File: config.mk
export PLATFORM = asap7
export DESIGN_NAME = tlpcie_fsm
export DESIGN_NICKNAME = d
export VERILOG_FILES = /design/src/rtl/tlpcie_fsm.sv
export SDC_FILE = /design/constraint.sdc
export NUM_CORES = 1
export LEC_CHECK = 0
export BUFFER_PORTS_ARGS = -buffer_cell BUFx2_ASAP7_75t_R
export CAP_MARGIN = 10
export CORE_UTILIZATION = 54
export CORNER = BC
export DETAILED_ROUTE_END_ITERATION = 10
export HOLD_SLACK_MARGIN = 12.0
export PLACE_DENSITY = 0.85
export SETUP_SLACK_MARGIN = 50.0
export SLEW_MARGIN = 20
export SYNTH_ARGS = -nofsm -noshare
export SYNTH_HDL_FRONTEND = slang
export SYNTH_SLANG_ARGS = --single-unit
File: constraint.sdc
# times in ps, capacitances in fF
create_clock -name clk -period 270 [get_ports clk]
set_clock_uncertainty 5 [all_clocks]
set_input_delay 40.5 -clock clk [delete_from_list [all_inputs] [get_ports clk]]
set_output_delay 40.5 -clock clk [all_outputs]
set_load 1 [all_outputs]
File: src/rtl/tlpcie_fsm.sv
// Control FSM for the four-lane TL FIFO bank: sequences reset/init and turns FIFO flags into lane commands.
// Latency: every output is registered, one cycle after the state/flags that produced it; reset clears them at once.
// Backpressure: drives pause/continue per lane; FSM_ERROR_LATCH_EN makes error_full sticky and ERROR exit-by-init only.
module tlpcie_fsm (
    input  logic       clk,
    input  logic       reset,
    input  logic       init,
    input  logic       FIFOpause0,
    input  logic       FIFOpause1,
    input  logic       FIFOpause2,
    input  logic       FIFOpause3,
    input  logic       FIFOcontinue0,
    input  logic       FIFOcontinue1,
    input  logic       FIFOcontinue2,
    input  logic       FIFOcontinue3,
    input  logic       FIFOempty0,
    input  logic       FIFOempty1,
    input  logic       FIFOempty2,
    input  logic       FIFOempty3,
    input  logic       FIFOerror0,
    input  logic       FIFOerror1,
    input  logic       FIFOerror2,
    input  logic       FIFOerror3,
    input  logic       FIFOfull0,
    input  logic       FIFOfull1,
    input  logic       FIFOfull2,
    input  logic       FIFOfull3,
    output logic [3:0] error_full,
    output logic [3:0] pause,
    output logic [3:0] continue_cmd,
    output logic       idle
);

    typedef enum logic [4:0] {
        ST_RESET  = 5'b00001,
        ST_INIT   = 5'b00010,
        ST_IDLE   = 5'b00100,
        ST_ACTIVE = 5'b01000,
        ST_ERROR  = 5'b10000
    } state_t;

    state_t     state_q, state_d;
    logic [3:0] error_full_q, error_full_d;
    logic [3:0] pause_q, pause_d;
    logic [3:0] continue_q, continue_d;
    logic       idle_q, idle_d;

    logic [3:0] fifo_pause, fifo_cont, fifo_empty, fifo_bad;
    logic       any_bad, all_empty;

    assign fifo_pause = {FIFOpause3, FIFOpause2, FIFOpause1, FIFOpause0};
    assign fifo_cont  = {FIFOcontinue3, FIFOcontinue2, FIFOcontinue1, FIFOcontinue0};
    assign fifo_empty = {FIFOempty3, FIFOempty2, FIFOempty1, FIFOempty0};
    assign fifo_bad   = {FIFOerror3 | FIFOfull3, FIFOerror2 | FIFOfull2,
                         FIFOerror1 | FIFOfull1, FIFOerror0 | FIFOfull0};
    assign any_bad    = |fifo_bad;
    assign all_empty  = &fifo_empty;

    // Transition priority: init, then error/full, then empty/non-empty.
    always_comb begin
        state_d      = state_q;
        error_full_d = 4'b0000;
        pause_d      = 4'b0000;
        continue_d   = 4'b0000;
        idle_d       = 1'b0;
        case (state_q)
            ST_RESET: state_d = ST_INIT;
            ST_INIT:  state_d = init ? ST_INIT : ST_IDLE;
            ST_IDLE: begin
                idle_d = all_empty;
                if (init)            state_d = ST_INIT;
                else if (any_bad)    state_d = ST_ERROR;
                else if (!all_empty) state_d = ST_ACTIVE;
            end
            ST_ACTIVE: begin
                pause_d    = fifo_pause;
                continue_d = fifo_cont & ~fifo_pause;
                if (init)           state_d = ST_INIT;
                else if (any_bad)   state_d = ST_ERROR;
                else if (all_empty) state_d = ST_IDLE;
            end
            ST_ERROR: begin
                pause_d = 4'b1111;
`ifdef FSM_ERROR_LATCH_EN
                error_full_d = error_full_q | fifo_bad;
                if (init) state_d = ST_INIT;
`else
                error_full_d = fifo_bad;
                if (init)          state_d = ST_INIT;
                else if (!any_bad) state_d = all_empty ? ST_IDLE : ST_ACTIVE;
`endif
            end
            default: state_d = ST_RESET;
        endcase
    end

    always_ff @(posedge clk or negedge reset) begin
        if (!reset) begin
            state_q      <= ST_RESET;
            error_full_q <= 4'b0000;
            pause_q      <= 4'b0000;
            continue_q   <= 4'b0000;
            idle_q       <= 1'b0;
        end else begin
            state_q      <= state_d;
            error_full_q <= error_full_d;
            pause_q      <= pause_d;
            continue_q   <= continue_d;
            idle_q       <= idle_d;
        end
    end

    assign error_full   = error_full_q;
    assign pause        = pause_q;
    assign continue_cmd = continue_q;
    assign idle         = idle_q;

endmodule

File: asap7_excerpts/config.mk
# Excerpt of asap7/config.mk
# A value set with ?= is a default, which the design's own settings replace.
export DONT_USE_CELLS          = *x1p*_ASAP7* *xp*_ASAP7*
export DONT_USE_CELLS          += SDF* ICG*
export IO_PLACER_H             ?= M4
export IO_PLACER_V             ?= M5
export MIN_ROUTING_LAYER       ?= M2
export MIN_CLK_ROUTING_LAYER   ?= M4
export MAX_ROUTING_LAYER       ?= M7
File: asap7_excerpts/tech.lef
# Excerpt of asap7/lef/asap7_tech_1x_201209.lef
LAYER M2
  TYPE ROUTING ;
  DIRECTION HORIZONTAL ;
  WIDTH 0.018 ;
  PITCH 0.045 0.036 ;
END M2
LAYER M3
  TYPE ROUTING ;
  DIRECTION VERTICAL ;
  PITCH 0.036 ;
  WIDTH 0.018 ;
END M3
LAYER M4
  TYPE ROUTING ;
  DIRECTION HORIZONTAL ;
  PITCH 0.048 ;
  WIDTH 0.024 ;
END M4
LAYER M5
  TYPE ROUTING ;
  DIRECTION VERTICAL ;
  PITCH 0.048 ;
  WIDTH 0.024 ;
END M5
LAYER M6
  TYPE ROUTING ;
  DIRECTION HORIZONTAL ;
  PITCH 0.064 ;
  WIDTH 0.032 ;
END M6
LAYER M7
  TYPE ROUTING ;
  DIRECTION VERTICAL ;
  PITCH 0.064 ;
  WIDTH 0.032 ;
  TYPE ROUTING ;
  DIRECTION VERTICAL ;
END M7
# Excerpt of asap7/lef/asap7sc7p5t_28_R_1x_220121a.lef
SITE asap7sc7p5t
  CLASS CORE ;
  SIZE 0.054 BY 0.270 ;
END asap7sc7p5t
File: asap7_excerpts/setRC.tcl
# Excerpt of asap7/setRC.tcl
# Resistance in kohm and capacitance in fF, per um of wire. Final timing uses extracted values instead.
set_layer_rc -layer M2 -resistance 4.62311E-02 -capacitance 1.84542E-01
set_layer_rc -layer M3 -resistance 3.63251E-02 -capacitance 1.53955E-01
set_layer_rc -layer M4 -resistance 2.03083E-02 -capacitance 1.89434E-01
set_layer_rc -layer M5 -resistance 1.93005E-02 -capacitance 1.71593E-01
set_layer_rc -layer M6 -resistance 1.18619E-02 -capacitance 1.76146E-01
set_layer_rc -layer M7 -resistance 1.25311E-02 -capacitance 1.47030E-01
set_wire_rc -signal -resistance 3.23151E-02 -capacitance 1.73323E-01
set_wire_rc -clock -resistance 5.13971E-02 -capacitance 1.44549E-01
File: asap7_excerpts/cells.lib
/* An excerpt, not the whole library; the values are those that the flow read. It holds, for a
   selection of cell families, the type with the most total area after synthesis. Some cells of the
   worst setup path after synthesis are included. Delay tables are given for some arcs of that path.
   Of an arc's conditions, only those that set its delay on the path are kept. All files have the
   units and conditions of the first. Everything else is left out. */
/* asap7/lib/NLDM/asap7sc7p5t_INVBUF_RVT_FF_nldm_220122.lib.gz */
library (asap7sc7p5t_INVBUF_RVT_FF_nldm_211120) {
  delay_model : table_lookup;
  capacitive_load_unit (1,ff);
  leakage_power_unit : "1pW";
  time_unit : "1ps";
  voltage_unit : "1V";
  nom_temperature : 0;
  nom_voltage : 0.77;
  operating_conditions (PVT_0P77V_0C) {
    process : 1;
    temperature : 0;
    voltage : 0.77;
  }
  cell (INVx1_ASAP7_75t_R) {
    area : 0.04374;
    leakage_power () {
      value : 32.6162;
    }
    pin (Y) {
      direction : output;
      function : "!A";
    }
    pin (A) {
      direction : input;
      capacitance : 0.683716;
    }
  }
}
/* asap7/lib/NLDM/asap7sc7p5t_OA_RVT_FF_nldm_211120.lib.gz */
library (asap7sc7p5t_OA_RVT_FF_nldm_211120) {
  lu_table_template (delay_template_7x7_x1) {
    variable_1 : input_net_transition;
    variable_2 : total_output_net_capacitance;
  }
  cell (OA211x2_ASAP7_75t_R) {
    area : 0.11664;
    pin (Y) {
      direction : output;
      function : "(A1 * B * C) + (A2 * B * C)";
      timing () {
        related_pin : "C";
        timing_sense : positive_unate;
        timing_type : combinational;
        when : "(A1 * A2 * B)";
        cell_fall (delay_template_7x7_x1) {
          index_1 ("5, 10, 20, 40, 80, 160, 320");
          index_2 ("1.44, 2.88, 5.76, 11.52, 23.04, 46.08, 92.16");
          values ( \
            "27.1437, 30.0481, 34.6625, 42.3958, 56.3538, 83.3534, 137.074", \
            "28.6706, 31.5883, 36.2155, 43.9349, 57.895, 84.929, 138.605", \
            "31.9513, 34.8739, 39.486, 47.2416, 61.2327, 88.2592, 141.959", \
            "39.046, 41.9706, 46.5695, 54.2892, 68.2576, 95.2904, 148.977", \
            "51.105, 54.2167, 59.0118, 66.8086, 80.8461, 107.709, 161.442", \
            "68.6112, 72.0345, 77.2663, 85.5249, 99.8177, 126.838, 180.398", \
            "94.7547, 98.6063, 104.514, 113.382, 128.08, 155.176, 208.584" \
          );
        }
      }
    }
    pin (A1) {
      direction : input;
      capacitance : 0.541166;
    }
    pin (A2) {
      direction : input;
      capacitance : 0.570419;
    }
    pin (B) {
      direction : input;
      capacitance : 0.437017;
    }
    pin (C) {
      direction : input;
      capacitance : 0.447261;
    }
  }
}
/* asap7/lib/NLDM/asap7sc7p5t_SIMPLE_RVT_FF_nldm_211120.lib.gz */
library (asap7sc7p5t_SIMPLE_RVT_FF_nldm_250407) {
  lu_table_template (delay_template_7x7) {
    variable_1 : input_net_transition;
    variable_2 : total_output_net_capacitance;
  }
  cell (AND3x1_ASAP7_75t_R) {
    area : 0.08748;
    cell_leakage_power : 64.4823;
    leakage_power () {
      value : 64.4823;
    }
    pin (Y) {
      direction : output;
      function : "(A * B * C)";
    }
    pin (A) {
      direction : input;
      capacitance : 0.653322;
    }
    pin (B) {
      direction : input;
      capacitance : 0.612447;
    }
    pin (C) {
      direction : input;
      capacitance : 0.645417;
    }
  }
  cell (AND4x2_ASAP7_75t_R) {
    area : 0.11664;
    pin (Y) {
      direction : output;
      function : "(A * B * C * D)";
      timing () {
        related_pin : "B";
        timing_sense : positive_unate;
        timing_type : combinational;
        cell_rise (delay_template_7x7) {
          index_1 ("5, 10, 20, 40, 80, 160, 320");
          index_2 ("1.44, 2.88, 5.76, 11.52, 23.04, 46.08, 92.16");
          values ( \
            "25.0869, 28.3533, 33.6849, 42.6622, 58.7168, 89.4469, 150.343", \
            "26.0284, 29.3006, 34.6245, 43.6034, 59.6647, 90.3998, 151.292", \
            "28.0405, 31.3066, 36.6259, 45.605, 61.6656, 92.4086, 153.307", \
            "31.7898, 35.1173, 40.4947, 49.5146, 65.6185, 96.3557, 157.226", \
            "37.4246, 40.7826, 46.2263, 55.3756, 71.7192, 102.561, 163.428", \
            "45.8357, 49.3269, 54.8835, 64.0628, 80.3542, 111.429, 172.51", \
            "57.8999, 61.711, 67.5984, 77.0484, 93.4662, 124.503, 185.355" \
          );
        }
      }
    }
    pin (A) {
      direction : input;
      capacitance : 0.656848;
    }
    pin (B) {
      direction : input;
      capacitance : 0.613642;
    }
    pin (C) {
      direction : input;
      capacitance : 0.611367;
    }
    pin (D) {
      direction : input;
      capacitance : 0.629098;
    }
  }
}
/* asap7/lib/NLDM/asap7sc7p5t_SEQ_RVT_FF_nldm_220123.lib */
library (asap7sc7p5t_SEQ_RVT_FF_nldm_220123) {
  cell (DFFASRHQNx1_ASAP7_75t_R) {
    area : 0.37908;
    leakage_power () {
      value : 190.671;
    }
    pin (QN) {
      direction : output;
      function : "IQN";
    }
    pin (CLK) {
      direction : input;
      capacitance : 0.503152;
    }
    pin (D) {
      direction : input;
      capacitance : 0.623429;
    }
    pin (RESETN) {
      direction : input;
      capacitance : 0.802909;
    }
    pin (SETN) {
      direction : input;
      capacitance : 1.16446;
    }
    ff (IQN,IQNN) {
      clear : "!SETN";
      clocked_on : "CLK";
      next_state : "!D";
      preset : "!RESETN";
    }
  }
}
# ---- Use of the excerpt's cells after synthesis
# cell_type n total_area_um2
set synth_cells_by_type {}
lappend synth_cells_by_type {DFFASRHQNx1 18 6.823}
lappend synth_cells_by_type {INVx1 24 1.050}
lappend synth_cells_by_type {AND3x1 10 0.875}
lappend synth_cells_by_type {OA211x2 2 0.233}
lappend synth_cells_by_type {AND4x2 1 0.117}
lappend synth_cells_by_type {{types not in the excerpt (17)} 39 4.024}
lappend synth_cells_by_type {{all cells} 94 13.122}

# ---- Worst setup path after synthesis, arc by arc
# Ideal clock, no wire load.
dict set report synth_launch {
  path_type {reg-to-reg}
  launch_clk_at_ps 0.0
}
# cell_type arc edges input_transition_ps fanout load_fF arc_delay_ps out_arrival_ps
set synth_arcs {}
lappend synth_arcs {DFFASRHQNx1 {CLK to QN} {rise to fall} 0.0 8 5.21 53.0 53.0}
lappend synth_arcs {INVx1 {A to Y} {fall to rise} 37.9 3 2.47 19.2 72.2}
lappend synth_arcs {AND4x2 {B to Y} {rise to rise} 23.8 2 1.95 29.9 102.1}
lappend synth_arcs {BUFx6f {A to Y} {rise to rise} 14.0 10 6.80 16.0 118.1}
lappend synth_arcs {INVx1 {A to Y} {rise to fall} 10.3 1 0.61 5.7 123.8}
lappend synth_arcs {OR3x1 {B to Y} {fall to fall} 6.1 1 0.44 18.5 142.2}
lappend synth_arcs {OA211x2 {C to Y} {fall to fall} 7.2 1 0.62 26.2 168.4}
dict set report synth_path_end {
  arrival_time_ps 168.4
  t_required_ps 259.1
  path_slack_ps 90.7
}

==> out/qor.yml <==
global_route:
  grt_max_degree: 19
  grt_pass1_wl_um: 418
  gr-total-overflow: 0
  grtUsageTotal: 0.0671
  grt_pass1_vias: 1015
placement:
  globalplace.congestion: 0.512
  hpwl_um: 209
  dpl_cell_area_um2: 17.0
  pre_cts_ws_ps: 76.1
  io_buffer_count: 35
run_status:
  status: "complete, no violations"
synth:
  syn_avg_cell_area_um2: 0.140
  synth_compound_area_frac: 0.152
  synth-seq-area-share: 0.520
  synth_comb_area_leader: "simple AND/OR/NAND/NOR gates"
  synth_seq_cells: 18
  synth_cell_types: 22
  syn-cell-area_um2: 13.1
  synthXorXnorAreaFrac: 0.0122
  yosys_warnings: 1
  synth_cells: 94
  yosys.area_share.simple: 0.199
  synthAdderAreaFrac: 0
clocking:
  clkTransAtPathRegs_ps: 23
  clk-insertion-delay-late_ps: 32
  cts_tree: "built"
  cts_buffer_depth: 2
  cts_resized: 0
  h-tree-depth: 1
  clock_sinks: 18
  root_buffer: "BUFx2"
  cts_buffers: 3
routing:
  drtIter0Drc: 25
  vias: 1024
  firstDrtPassIters: 4
  top_layer: "M5"
  viasPerCell: 5.51
  drt-total-wl_um: 254
  dr_wl_m4_um: 26
  wl_m3_um: 137
  drc: 0
  ant_nets: 0
  drt-m2-wl_um: 77
  wl_per_cell_um: 1.37
sta:
  finalHoldViolCount: 0
  fin_setup_tns_ps: 0
  fmax_mhz: 5040
  max_slew_margin: 0.824
  period_share: 0.735
  setup_viol: 0
  tightest_slew_ps: 56.3
  rsz0062_at_grt: "false"
  min_period_ps: 198
  slew_violations: 0
  fin_ws_ps: 71.6
power:
  leakagePower_nw: 8.35
  comb_power_share: 0.367
  p_seq_frac: 0.371
  max-vdd-ir-drop_uv: 5230
  p_per_area_nw_per_um2: 13300
  p_int_mw: 0.154
  pwr-share-clk: 0.262
  p_switching_mw: 0.0814
  total_power_mw: 0.236
  power_switching_share: 0.346
cells_and_area:
  final_area_um2: 17.7
  final_cell_mix: "43 x BUFx2, 24 x INVx1, 18 x DFFASRHQNx1, 18 x TIEHIx1, 10 x AND3x1"
  antennaDiodeCount: 0
  drive_above_1_share: 0.388
  areaGrowthSynthToFinish_pct: 35.1
  num-nets-final: 176
  layout_commonest_cell: "BUFx2"
floorplan:
  dieArea_um2: 48.0
  dieWidth_um: 6.93
  start_util: 0.588
  core_area_um2: 22.3
  io_pins: 36
  die_y_um: 6.93
  rows: 17
flow_run:
  maxCapViolCount: 0
critical_path:
  crit_fanout: 9
  worstSetupPathType: "reg -> reg"
  start_kind: "flop"
  cp.required_ps: 287
  arrival_ps: 216
  end_kind: "flop"
hold_path:
  hold_path.class: "in -> reg"
## through the flow
stage / instances / hold slack [ps] / util
3_5_place_dp: 177 / 43.3 / 0.761
6_report: 186 / 14.3 / 0.795
4_1_cts: 186 / 14.0 / 0.795
5_1_grt: 186 / 13.2 / 0.795
3_3_place_gp: 177 / 42.9 / 0.761
2_1_floorplan: 111 / 9.71 / -
## power groups by stage
stage,Combinational (mW),Sequential [mW],Clock [mW]
2_1_floorplan,0.0808,0.0821,0
3_3_place_gp,0.0821,0.0887,0
3_5_place_dp,0.0837,0.0893,0
4_1_cts,0.0856,0.0871,0.0622
5_1_grt,0.0891,0.0883,0.0651
6_report,0.0863,0.0875,0.0617
## routing by layer
metal	vias to the layer above	track usage
M5	0	0.0324
M2	520	0.121
M1	407	-
M6	0	0
M4	15	0.0163
M3	82	0.155
M7	-	0
## area by class of cell
class	instances	area (µm²)
Tap cell	34	0.991
Inverter	24	1.05
Timing Repair Buffer	40	2.92
Sequential cell	18	6.82
Fill cell	117	4.58
Tie cell	18	0.787
Clock buffer	4	0.394
Multi-Input combinational cell	48	4.77
## cell usage after synthesis, drive strengths merged
cell type,n,area share
BUF,3,0.033
OR4,2,0.016
AND3,12,0.082
AND4,2,0.017
OR2,1,0.0067
OA211,2,0.018
OR3,2,0.013
TIEHI,1,0.0033
NOR2,3,0.020
AO21,7,0.047
AO32,3,0.027
AND2,3,0.020
DFFASRHQN,18,0.52
XOR2,1,0.012
AOI211,1,0.013
OAI21,1,0.0089
OA21,5,0.039
NAND2,1,0.0067
AND5,2,0.018
INV,24,0.080
## registers in the layout (all words and copies together) (netlist names)
signal / cells
idle: 1
state_q: 5
continue_cmd: 4
pause: 4
error_full: 4
## critical path, cell delays in order (launching register included)
cell and delay [ps]:
DFFASRHQNx1 64, AND3x2 29, AND3x1 37, AOI211x1 17, NOR2x1 13, AND3x2 21
## path summary, 6_finish.rpt
path	startpoint	endpoint	slack, ps	cells past startpoint
hold reg to reg	state_q[1]	state_q[1]	51	1
hold / removal	FIFOpause2	continue_cmd[2]	14	3
max in group asynchronous	reset	state_q[0]	212	2
min in group asynchronous	reset	error_full[1]	19	2
setup / recovery	state_q[0]	state_q[3]	72	5
setup reg to reg	state_q[0]	state_q[3]	72	5
## cells by family (layout without fill, tap and decap cells)
logic type / after synthesis / count (layout)
AND/OR/NAND/NOR: 28 / 28
buffers and inverters: 27 / 68
AO/OA/AOI/OAI: 19 / 19
flip-flops: 18 / 18
other: 1 / 18
XOR/XNOR: 1 / 1
## timing repair
item                                   4_1_cts  5_1_grt
setup buffers                                0        0
endpoints found under the hold margin       21        0
hold buffers                                 5        0
Power figures use the tool's default switching activity.
